`config.mk`:
```
export PLATFORM = ihp-sg13g2
export DESIGN_NAME = matrix_multiply_seq
export DESIGN_NICKNAME = d
export VERILOG_FILES = /design/src/rtl/matrix_multiply_seq.sv
export SDC_FILE = /design/constraint.sdc
export NUM_CORES = 1
export LEC_CHECK = 0
export BUFFER_PORTS_ARGS = -buffer_cell sg13g2_buf_2
export CAP_MARGIN = 40
export CORE_AREA = 18 18 211 214
export DETAILED_ROUTE_END_ITERATION = 8
export DIE_AREA = 0 0 229 232
export GPL_ROUTABILITY_DRIVEN = 0
export HOLD_SLACK_MARGIN = 0.05
export PLACE_DENSITY = 0.78
export SYNTH_ARGS = -nofsm -noshare
export SYNTH_HDL_FRONTEND = slang
export SYNTH_SLANG_ARGS = --single-unit
```
`constraint.sdc`:
```
create_clock -name clk -period 3.45 [get_ports clk]
set_clock_uncertainty 0.15 [all_clocks]
set_input_delay 0.69 -clock clk [delete_from_list [all_inputs] [get_ports clk]]
set_output_delay 0.69 -clock clk [all_outputs]
set_load 0.02 [all_outputs]
```
`src/rtl/matrix_multiply_seq.sv`:
```
// Sequential N x N unsigned matrix multiplier, C = A x B, built around one MAC unit.
//
// Operands are written one element at a time into the A/B register files. A start
// pulse then runs N^3 multiply-accumulate cycles: k advances fastest, then j, then i.
// After the last MAC the FSM sits in DONE, and C can be read by row/column index.
//
// Ports:
//   clk       rising-edge clock
//   reset     synchronous, active-high reset; clears A, B, C and aborts a computation
//   load_en   element write strobe (accepted in IDLE/DONE only)
//   load_sel  target matrix: 0 = A, 1 = B
//   load_row  row index of the element being written
//   load_col  column index of the element being written
//   input_val element value
//   start     begin computation (sampled in IDLE/DONE only)
//   busy      high while computing
//   done      high while C is valid
//   rd_row    read row index into C
//   rd_col    read column index into C
//   result    C[rd_row][rd_col] when done, else 0
module matrix_multiply_seq #(
  parameter int unsigned N    = 2,
  parameter int unsigned DW   = 8,
  parameter int unsigned IW   = 2,
  parameter int unsigned ACCW = 2 * DW + 2
) (
  input  logic            clk,
  input  logic            reset,
  input  logic            load_en,
  input  logic            load_sel,
  input  logic [IW-1:0]   load_row,
  input  logic [IW-1:0]   load_col,
  input  logic [DW-1:0]   input_val,
  input  logic            start,
  output logic            busy,
  output logic            done,
  input  logic [IW-1:0]   rd_row,
  input  logic [IW-1:0]   rd_col,
  output logic [ACCW-1:0] result
);

  // Internal index width sized to the array so indexing never over-selects.
  localparam int unsigned AW = (N > 1) ? $clog2(N) : 1;
  localparam logic [AW-1:0] LastIdx = AW'(N - 1);

  typedef enum logic [1:0] {StIdle, StCompute, StDone} state_e;

  state_e          state_q;
  logic            busy_q;
  logic            done_q;
  logic [AW-1:0]   i_q, j_q, k_q;
  logic [ACCW-1:0] acc_q;

  logic [DW-1:0]   a_q [N][N];
  logic [DW-1:0]   b_q [N][N];
  logic [ACCW-1:0] c_q [N][N];

  logic            load_ok;
  logic            rd_ok;
  logic [AW-1:0]   ld_r, ld_c, rd_r, rd_c;
  logic [2*DW-1:0] prod;
  logic [ACCW-1:0] acc_d;

  // Extra leading zero keeps the compare correct when N == 2**IW.
  assign load_ok = ({1'b0, load_row} < (IW + 1)'(N)) && ({1'b0, load_col} < (IW + 1)'(N));
  assign rd_ok   = ({1'b0, rd_row} < (IW + 1)'(N)) && ({1'b0, rd_col} < (IW + 1)'(N));
  assign ld_r    = load_row[AW-1:0];
  assign ld_c    = load_col[AW-1:0];
  assign rd_r    = rd_row[AW-1:0];
  assign rd_c    = rd_col[AW-1:0];

  // Single MAC datapath; k == 0 starts a fresh dot product.
  assign prod  = {{DW{1'b0}}, a_q[i_q][k_q]} * {{DW{1'b0}}, b_q[k_q][j_q]};
  assign acc_d = ((k_q == '0) ? '0 : acc_q) + {{(ACCW - 2 * DW){1'b0}}, prod};

  always_ff @(posedge clk) begin
    if (reset) begin
      state_q <= StIdle;
      busy_q  <= 1'b0;
      done_q  <= 1'b0;
      i_q     <= '0;
      j_q     <= '0;
      k_q     <= '0;
      acc_q   <= '0;
      for (int r = 0; r < N; r++) begin
        for (int c = 0; c < N; c++) begin
          a_q[r][c] <= '0;
          b_q[r][c] <= '0;
          c_q[r][c] <= '0;
        end
      end
    end else begin
      // A/B are frozen while computing.
      if (load_en && load_ok && (state_q != StCompute)) begin
        if (load_sel) b_q[ld_r][ld_c] <= input_val;
        else          a_q[ld_r][ld_c] <= input_val;
      end

      case (state_q)
        StIdle: begin
          if (start) begin
            state_q <= StCompute;
            busy_q  <= 1'b1;
            i_q     <= '0;
            j_q     <= '0;
            k_q     <= '0;
          end
        end

        StCompute: begin
          acc_q <= acc_d;
          if (k_q == LastIdx) begin
            c_q[i_q][j_q] <= acc_d;
            k_q           <= '0;
            if (j_q == LastIdx) begin
              j_q <= '0;
              if (i_q == LastIdx) begin
                i_q     <= '0;
                state_q <= StDone;
                busy_q  <= 1'b0;
                done_q  <= 1'b1;
              end else begin
                i_q <= i_q + 1'b1;
              end
            end else begin
              j_q <= j_q + 1'b1;
            end
          end else begin
            k_q <= k_q + 1'b1;
          end
        end

        StDone: begin
          if (start) begin
            state_q <= StCompute;
            busy_q  <= 1'b1;
            done_q  <= 1'b0;
            i_q     <= '0;
            j_q     <= '0;
            k_q     <= '0;
          end else if (load_en) begin
            // Any load attempt, even out of range, invalidates the result.
            state_q <= StIdle;
            done_q  <= 1'b0;
          end
        end

        default: begin
          state_q <= StIdle;
          busy_q  <= 1'b0;
          done_q  <= 1'b0;
        end
      endcase
    end
  end

  assign busy = busy_q;
  assign done = done_q;

  always_comb begin
    result = '0;
    if (done_q && rd_ok) result = c_q[rd_r][rd_c];
  end

endmodule
```
==> results.md, run 1 <==
- Outcome: complete, but fails checks
- Failing checks: fanout limit, setup timing
- First-pass GRT wire length: 74.5 mm
- Row count: between 50 and 60
- Setup TNS: -9530 ps
- Seq pwr share: 53.6%
- Starting Density: 56.5%
- RSZ-0062 raised after global routing: true
- Vias in the first global route: about 12000
- Synth Flop Type: dfrbpq_1
- Fill cells: 1663
- Pin count of the biggest net entering global routing: 17
- Net Sw Power: 0.000786 W
- Layout area overhead: 29.2%
- Pwr Density: roughly 180 nW/um2
- Worst path top cell family by delay: simple AND/OR/NAND/NOR gates
- Die ar.: 53100 um2
- # Max-Cap Violations: 0
- Synth area leaders: dfrbpq_1 38%, o21ai_1 8.1%, nand2_1 7.7%
- Mapped Area: 21000 um2
- Final WL: 47.9 mm
- Synth cell types: 38
- CP max stage delay: 290 ps
- Critical path arrival: 3950 ps
- Maximum clock rate: ~0.26 GHz
- H-tree levels: 5
- Comb power frac: 3.9%
- Maximum buffer depth of the clock tree: 3
- Die X: 229 um
- Total vias in the final route: 12300
- Ant diodes: 0
- Max-fanout violation count: 1
- Fin crit period: around 3900 ps
- # hold bufs at CTS: 0
- Slowest CP cell: mux4_1
- Drt drc: 0
- Vias per cell: 6.09
- Worst-skew pair later-pin latency: approximately 370 ps
- Finish-stage setup viols: 35
- CTS Buf Count: 49
- Clock slew at reported path FFs: roughly 30 ps
- Worst EP required: 3550 ps
- Final Hold Fails: 0
- Max-slew headroom: 69.5%
- Int Pwr: 0.00403 W
- IO buf count: 40
- Die height: between 200 and 250 um
- Final instance count without filler cells: 2017
- Total grt overflow: 0
- Final Max Slew Viols: 0
- Initial antenna violation count: 0
- Wirelength per Cell: 23.8 um
- Crit. End Element: flip-flop
- Worst Path Max Fanout: 8
- Final Util: 73.0%
- Register area share after synthesis: a little under two fifths
- Post-synth top area share: about two fifths
- Final hold slack: ~140 ps
- Clock power frac: 42.5%
- Crit Path Class: flip-flop to flip-flop
- DRT Pass-1 Iters: 7
- Worst Hold Class: flip-flop to flip-flop
- TAP cells: 0
- Final ANT Viol Nets: 0
- Clock sink count: 163
- Critical path buffers and inverters: 10
- Total track usage: 11.6%
- Actual slew at the worst max-slew pin: 765 ps
- Synth Instances: 1418
- Starting DRT DRC Count: 965
- Synth area leader: dfrbpq_1
- Root buf cell: buf_8
- Switching share of power: roughly 16%
- Yosys reg bits: 163
- DPL Wire Length: 33.7 mm
- CORE AREA: roughly 37000 um2
- Final net count: 2037
- Final period util: 112%
- Inst Count DP: 1879
- Share of layout cells above drive strength 1: 10.9%
- Setup crit start kind: flip-flop
- Ports: 41
- CTS tree: built
- Avg Cell Area, Syn: approximately 15 um2
- Peak VDD IR: 0.0112 V
- Ys Warns: 1
- Final WS setup: -406 ps
- Static Leak: 808 nW
[layout by cell type (no fill, tap or decap), types with 16 or more instances in the layout]
cell type  instances
nand4_1           23
buf_16            17
inv_1             41
buf_1            381
nor2b_1           23
buf_2             98
mux4_1            34
nor3_1            20
or2_1             19
a22oi_1           40
buf_8             57
nand3_1           80
tiehi            163
nor2_1            73
mux2_1            16
nand2_1          217
nand2b_1          23
a21o_1            33
a21oi_1           59
xnor2_1           91
and2_1            38
dfrbpq_1         161
xor2_1            33
o21ai_1          187
[path summary, 6_finish.rpt]
check             from         end  slack [ps]  cells past startpoint
max          flip-flop  c_q[1][34]        -410                     28
max reg2reg  flip-flop  c_q[1][34]        -410                     28
min          c_q[1][8]   c_q[1][8]         140                      2
min reg2reg  c_q[1][8]   c_q[1][8]         140                      2
[cell usage after synthesis, types with 2 or more instances]
master	number
nand2_1	223
nand2b_1	23
nor3_2	2
nor4_2	2
nand3b_1	6
xnor2_1	91
dfrbpq_1	163
a21oi_1	66
and3_1	10
buf_2	23
and2_1	38
buf_8	5
nor2b_1	24
a21oi_2	2
nand3_1	80
or3_1	2
and4_1	5
a21o_1	34
nand4_1	23
nor4_1	14
mux4_1	34
xor2_1	33
buf_4	6
o21ai_1	187
inv_1	38
or4_1	2
nor3_1	26
a221oi_1	9
mux2_1	17
or2_1	19
a22oi_1	40
buf_1	89
nor2_1	77
[flip-flops by register name (all words and copies together) (netlist names), named ones only]
register	flops
a_q	32
acc_q	18
b_q	32
busy	1
c_q	72
done	1
i_q	1
j_q	1
k_q	1
state_q	2
[routing by layer]
metal	vias to the layer above	routed length (um)	global-route usage, %
Metal1	6106	-	-
Metal2	5578	26100	31.1
Metal3	584	18300	15.9
Metal4	6	3530	0.969
Metal5	-	22	0
[through the flow]
| stage | power [W] | area, um2 | setup slack (ps) |
|---|---|---|---|
| final | 0.00481 | 27100 | -406 |
| after global routing | 0.00491 | 27100 | -669 |
| after CTS | 0.00480 | 26500 | -252 |
| after detailed placement | 0.00277 | 24500 | -313 |
| after global placement | 0.00277 | 24500 | -185 |
| after floorplan | 0.00273 | 22100 | 15.9 |
[kinds of logic (layout without fill, tap and decap cells)]
group,Yosys count,count (layout),synth area share (%)
multiplexers,52,52,7.75
other,1,163,0.0346
flip-flops,163,163,38.1
buffers and inverters,162,599,6.26
XOR/XNOR,124,124,8.59
AND/OR/NAND/NOR,578,578,23.4
AO/OA/AOI/OAI,338,338,15.8
[worst register-to-register path: cells and delay by family, from the launching register on]
kind / cells / stage delay (ps)
simple gates: 8 / 1090
compound gates: 9 / 980
mux: 1 / 290
buf+inv: 10 / 1030
flops: 1 / 200
[repair_timing]
action / 4_1_cts / 5_1_grt
setup endpoints to repair: 35 / 50
endpoints found under the hold margin: 0 / 0
pin swaps: 43 / 71
gates resized for setup: 24 / 59
setup buffers: 40 / 58
[power by group through the flow]
stage,Sequential (W),Clock (W),Combinational [W]
after global routing,0.00258,0.00213,0.000202
after CTS,0.00258,0.00204,0.000179
after global placement,0.00260,0,0.000173
after floorplan,0.00260,0,0.000131
after detailed placement,0.00260,0,0.000175
final,0.00258,0.00205,0.000188
[cell type report]
cell class	count	area, um2	share of cell area (%)
Multi-Input combinational cell	1092	11800	43.7
Sequential cell	163	7990	29.5
Timing Repair Buffer	509	4340	16.0
Clock buffer	49	1500	5.56
Tie cell	163	1180	4.37
Inverter	38	207	0.764
Clock inverter	3	16.3	0.0603
Note: power is estimated with default switching activity, not from simulation.
==> run 2, diff against run 1 <==
--- a/config.mk
+++ b/config.mk
@@ -9,8 +9,8 @@
 export CAP_MARGIN = 40
-export CORE_AREA = 18 18 211 214
+export CORE_AREA = 18 18 215 218
 export DETAILED_ROUTE_END_ITERATION = 8
-export DIE_AREA = 0 0 229 232
+export DIE_AREA = 0 0 233 236
 export GPL_ROUTABILITY_DRIVEN = 0
 export HOLD_SLACK_MARGIN = 0.05
-export PLACE_DENSITY = 0.78
+export PLACE_DENSITY = 0.76
 export SYNTH_ARGS = -nofsm -noshare
==> constraint.sdc (replaced) <==
create_clock -name clk -period 3.45 [get_ports clk]
set_clock_uncertainty 0.15 [all_clocks]
set_input_delay 0.345 -clock clk [delete_from_list [all_inputs] [get_ports clk]]
set_output_delay 0.345 -clock clk [all_outputs]
set_load 0.02 [all_outputs]
==> results.md, run 2 (same netlist as run 1, synthesis figures left out) <==
- Top Registers: c_q: 72 flops, a_q: 32 flops, b_q: 32 flops
- Ant diodes: 0
- Most frequent cells in the layout: 301 x buf_1, 217 x nand2_1, 187 x o21ai_1, 163 x tiehi, 161 x dfrbpq_1
- Setup TNS: -7120 ps
- Worst-skew pair later-pin latency: 380 ps
- Failing checks: fanout limit, setup timing
- Critical path buffers and inverters: 5
- RSZ-0062 raised after global routing: true
- Final WL: ~46 mm
- Clock slew at reported path FFs: 30 ps
- Setup crit start kind: flip-flop
- Fin crit period: between 3000 and 4000 ps
- Pin count of the biggest net entering global routing: 17
- Slowest CP cell: or4_1
- HP Start: input_val[2]
- Max-slew headroom: between 80% and 90%
- Row count: 52
- Final Max Slew Viols: 0
- Clock sink count: 163
- Final net count: 1965
- CP max stage delay: 310 ps
- Die X: 233 um
- Worst path top cell family by delay: simple AND/OR/NAND/NOR gates
- Final period util: 109%
- TAP cells: 0
- Maximum clock rate: 0.266 GHz
- Fill cells: 1806
- First-pass GRT wire length: roughly 72 mm
- Final ANT Viol Nets: 0
- CORE AREA: around 39000 um2
- Metal3 routed WL: 17.7 mm
- Total track usage: 10.8%
- Final Hold Fails: 0
- Root buf cell: buf_8
- CP most frequent cell: buf_2
- CTS Buf Count: 49
- Share of layout cells above drive strength 1: 11.4%
- Worst Path Max Fanout: 6
- # Max-Cap Violations: 0
- Starting DRT DRC Count: 820
- Inst Count DP: 1834
- Pre-CTS setup slack: -541 ps
- Tot Pwr: 0.00481 W
- Crit-path cells: buf_8 > mux4_1 > buf_2 > buf_1 > nand2_1 > xor2_1 > xnor2_1 > o21ai_1 > a221oi_1 > xor2_1 > and3_1 > a22oi_1 > nand3b_1 > buf_2 > o21ai_1 > buf_2 > a221oi_1 > or4_1 > nor4_2 > nor4_2 > nor2_2 > mux2_2 > a21o_1
- Die height: approximately 240 um
- Max-fanout violation count: 1
- Static Leak: 922 nW
- Total grt overflow: 0
- Total vias in the final route: 11700
- Metal2 WL: 25.3 mm
- R2R Setup Slk: -310 ps
- Layout area overhead: 27.4%
- Worst Hold Class: input pin to flip-flop
- Final WS setup: -314 ps
- Ports: 41
- CTS tree: built
- Largest register FFs: 72
- Crit. End Element: flip-flop
- Maximum buffer depth of the clock tree: 3
- H-tree levels: 5
- Starting Density: 54.3%
- IO buf count: 40
- Actual slew at the worst max-slew pin: 433 ps
- Finish-stage setup viols: 35
- Crit Path Class: flip-flop to flip-flop
- Vias per cell: 6.02
- Peak VDD IR: 0.00414 V
- Pwr Density: between 150 and 200 nW/um2
- Wirelength per Cell: 23.4 um
- DPL Wire Length: 33.4 mm
- Commonest non-fill, non-tap cell in the layout: buf_1
- Biggest register: c_q
- Outcome: complete, but fails checks
- Critical path arrival: about 3900 ps
- Die ar.: 55000 um2
- Worst EP required: 3550 ps
- DRT Pass-1 Iters: 4
- Vias in the first global route: between 10000 and 15000
- Final instance count without filler cells: 1945
- Drt drc: 0
- Initial antenna violation count: 0
- Metal4 wire length: 2.48 mm
## run 2: changes by cell type in the layout (fill, tap and decap cells not counted), sizes merged
cell,previous run,this run
dlygate4sd3,0,9
buf,558,477
## run 2: final cells by class
type | count | area, um2 | share of cell area, %
clock buffers | 49 | 1500 | 5.63
inverters | 38 | 207 | 0.775
clock inverters | 3 | 16.3 | 0.0612
flip-flops and latches | 163 | 7990 | 29.9
repair buffers | 437 | 3920 | 14.7
multi-input cells | 1092 | 11900 | 44.5
tie cells | 163 | 1180 | 4.43
## run 2: report_power, final
part / total (W) / switching (W) / internal [W]
sequential: 0.00258 / 0.00000710 / 0.00257
combinational: 0.000192 / 0.000111 / 0.0000813
clock: 0.00204 / 0.000664 / 0.00138
## run 2: through the flow
step	hold slack, ps	area [um2]	util (%)
after CTS	50.5	26200	67.9
after global placement	121	24100	62.6
after floorplan	112	22100	-
final	73.0	26700	69.2
after detailed placement	128	24200	62.6
after global routing	52.4	26700	69.2
## run 2: path summary, 6_finish.rpt
path | endpoint | cells past startpoint
max reg2reg | c_q[1][35] | 23
min reg2reg | c_q[1][13] | 2
min | b_q[1][10] | 3
max | c_q[1][35] | 23
## run 2: timing repair
action,4_1_cts,5_1_grt
resized for setup,33,43
endpoints found under the hold margin,5,5
pin swaps,49,58
hold buffers,5,4
setup endpoints to repair,45,45
setup buffers,27,26
## run 2: worst min-delay path, stage by stage
cell and delay [ps]:
buf_2 120, nand2_1 50, o21ai_1 40
## run 2: layer usage
| layer | GRT usage, % | up-vias | part of all wire [%] |
|---|---|---|---|
| Metal1 | - | 5957 | - |
| Metal3 | 15.3 | 427 | 39 |
| Metal2 | 29.6 | 5314 | 56 |
| Metal4 | 0.0483 | 7 | 5.5 |
| Metal5 | 0.00627 | - | 0.053 |
==> run 3, diff against run 2 <==
Settings changed: CORE_AREA 18 18 215 218 to 18 18 245 192, DIE_AREA 0 0 233 236 to 0 0 263 210, PLACE_DENSITY 0.76 to 0.73.
Clock period 3.45 ns to 3.9 ns, I/O delays scaled along.
==> results.md, run 3 (same netlist as run 1, synthesis figures left out) <==
- Seq pwr share: 53.9%
- R2R Setup Slk: 30 ps
- Final WL: 41.9 mm
- Max-slew headroom: a little over 70%
- Share of layout cells above drive strength 1: 9.41%
- CTS tree: built
- Max-fanout violation count: 1
- RSZ-0062 raised after global routing: true
- Int Pwr: 0.00356 W
- Reg2Reg Depth: 24
- Commonest non-fill, non-tap cell in the layout: nand2_1
- Drt drc: 0
- Outcome: complete, but fails checks
- Crit-path cells: buf_8 > mux4_1 > buf_2 > a22oi_1 > o21ai_1 > buf_1 > nor2_2 > o21ai_1 > a221oi_1 > o21ai_1 > o21ai_1 > a22oi_1 > nand3b_1 > buf_1 > nand3b_1 > buf_1 > a221oi_1 > or4_1 > buf_8 > nor4_2 > nor4_2 > nor2_2 > mux2_2 > a21o_1
- Total track usage: 9.68%
- Slowest CP cell: mux4_1
- TAP cells: 0
- Final Max Slew Viols: 0
- DRT Pass-1 Iters: 5
- Inst Count DP: 1636
- Switching share of power: 15.9%
- Final WS setup: 33.8 ps
- Critical path arrival: about 4000 ps
- Failing checks: fanout limit
- Crit. End Element: flip-flop
- Total vias in the final route: 10700
- IO buf count: 40
- Total grt overflow: 0
- Pwr Density: between 150 and 200 nW/um2
- Row count: between 40 and 50
- Pin count of the biggest net entering global routing: 17
- Die ar.: 55200 um2
- CP most frequent cell: o21ai_1
- Root buf cell: buf_8
- Maximum clock rate: about 0.26 GHz
- Worst hold path depth: 4
- Clock power frac: 42.4%
- Largest register FFs: 72
- Biggest register: c_q
- Vias per cell: between 6 and 7
- Static Leak: 987 nW
- Actual slew at the worst max-slew pin: ~680 ps
- Ports: 41
- Worst Hold Class: input pin to flip-flop
- CORE AREA: 38500 um2
- Fin crit period: 3870 ps
- Finish-stage setup viols: 0
- Comb power frac: 3.8%
- Clock sink count: 163
- Final net count: about 1800
- Wirelength per Cell: 23.8 um
- Net Sw Power: 0.000674 W
- Initial antenna violation count: 0
- Final hold slack: 98.8 ps
- Peak VDD IR: 0.00229 V
- Critical path buffers and inverters: 6
- Starting DRT DRC Count: 523
- Starting Density: 54.4%
- CTS Buf Count: 49
- Setup crit start kind: flip-flop
- Vias in the first global route: 10500
- Final instance count without filler cells: ~1800
- Fill cells: 1974
- Maximum buffer depth of the clock tree: 3
- Final Hold Fails: 0
- Final period util: roughly 100%
- WP depth: 24
- Worst EP required: about 4000 ps
- Most frequent cells in the layout: 223 x nand2_1, 187 x o21ai_1, 168 x buf_1, 163 x tiehi, 161 x dfrbpq_1
- Die height: 210 um
- CP max stage delay: 280 ps
- Worst Path Max Fanout: 7
- Worst path top cell family by delay: compound AO/OA/AOI/OAI gates
- Crit Path Class: flip-flop to flip-flop
- Ant diodes: 0
- Layout area overhead: 18.6%
- H-tree levels: 5
- Die X: 263 um
- Final Util: 64.5%
- Worst-skew pair later-pin latency: 380 ps
- Final ANT Viol Nets: 0
- Pre-CTS setup slack: -128 ps
- First-pass GRT wire length: 65.5 mm
- # Max-Cap Violations: 0
- Clock slew at reported path FFs: ~30 ps
- DPL Wire Length: about 32 mm
- Top Registers: c_q: 72 flops, a_q: 32 flops, b_q: 32 flops
## run 3: cell type report
cell class | count | area, um2 | share of cell area, %
Inverter | 38 | 209 | 0.839
Sequential cell | 163 | 7990 | 32.1
Clock inverter | 3 | 16.3 | 0.0657
Tie cell | 163 | 1180 | 4.76
Clock buffer | 49 | 1500 | 6.05
Multi-Input combinational cell | 1092 | 11800 | 47.3
Timing Repair Buffer | 257 | 2200 | 8.86
## run 3: through the flow
| step | power (W) | area (um2) | TNS (ps) |
|---|---|---|---|
| finish | 0.00423 | 24900 | 0 |
| global route | 0.00434 | 24900 | -3790 |
| CTS | 0.00424 | 24100 | 0 |
| detailed placement | 0.00245 | 22500 | -1430 |
| global placement | 0.00245 | 22500 | -16.0 |
| floorplan | 0.00241 | 22100 | 0 |
## run 3: per-layer routing
metal   routed length, um  up-vias  global-route usage (%)
Metal1                  -     5587                       -
Metal2              21000     4884                    22.0
Metal3              19800      252                    17.2
Metal4               1140        0                       0
Metal5                  0        -                       0
## run 3: power groups by stage
stage / clock [W] / combinational (W) / sequential (W)
floorplan: 0 / 0.000116 / 0.00230
finish: 0.00179 / 0.000159 / 0.00228
CTS: 0.00181 / 0.000152 / 0.00228
global placement: 0 / 0.000150 / 0.00230
detailed placement: 0 / 0.000151 / 0.00230
global route: 0.00188 / 0.000174 / 0.00228
## run 3: path summary, 6_finish.rpt
kind | start | endpoint
setup / recovery | flip-flop | c_q[0][17]
hold / removal | load_en | state_q[1]
setup reg to reg | flip-flop | c_q[0][17]
hold reg to reg | c_q[1][11] | c_q[1][11]
## run 3: tightest hold or removal path: cells and delay by family
kind                   cells  cell delay (ps)
AND/OR/NAND/NOR            2               80
buffers and inverters      1               60
AO/OA/AOI/OAI              1               50
## run 3: what timing repair did
| action | 4_1_cts | 5_1_grt |
|---|---|---|
| setup buffers | 11 | 66 |
| endpoints found under the hold margin | 0 | 0 |
| pin swaps | 9 | 37 |
| hold buffers | 0 | 0 |
| resized for setup | 2 | 39 |
| setup endpoints to repair | 20 | 33 |
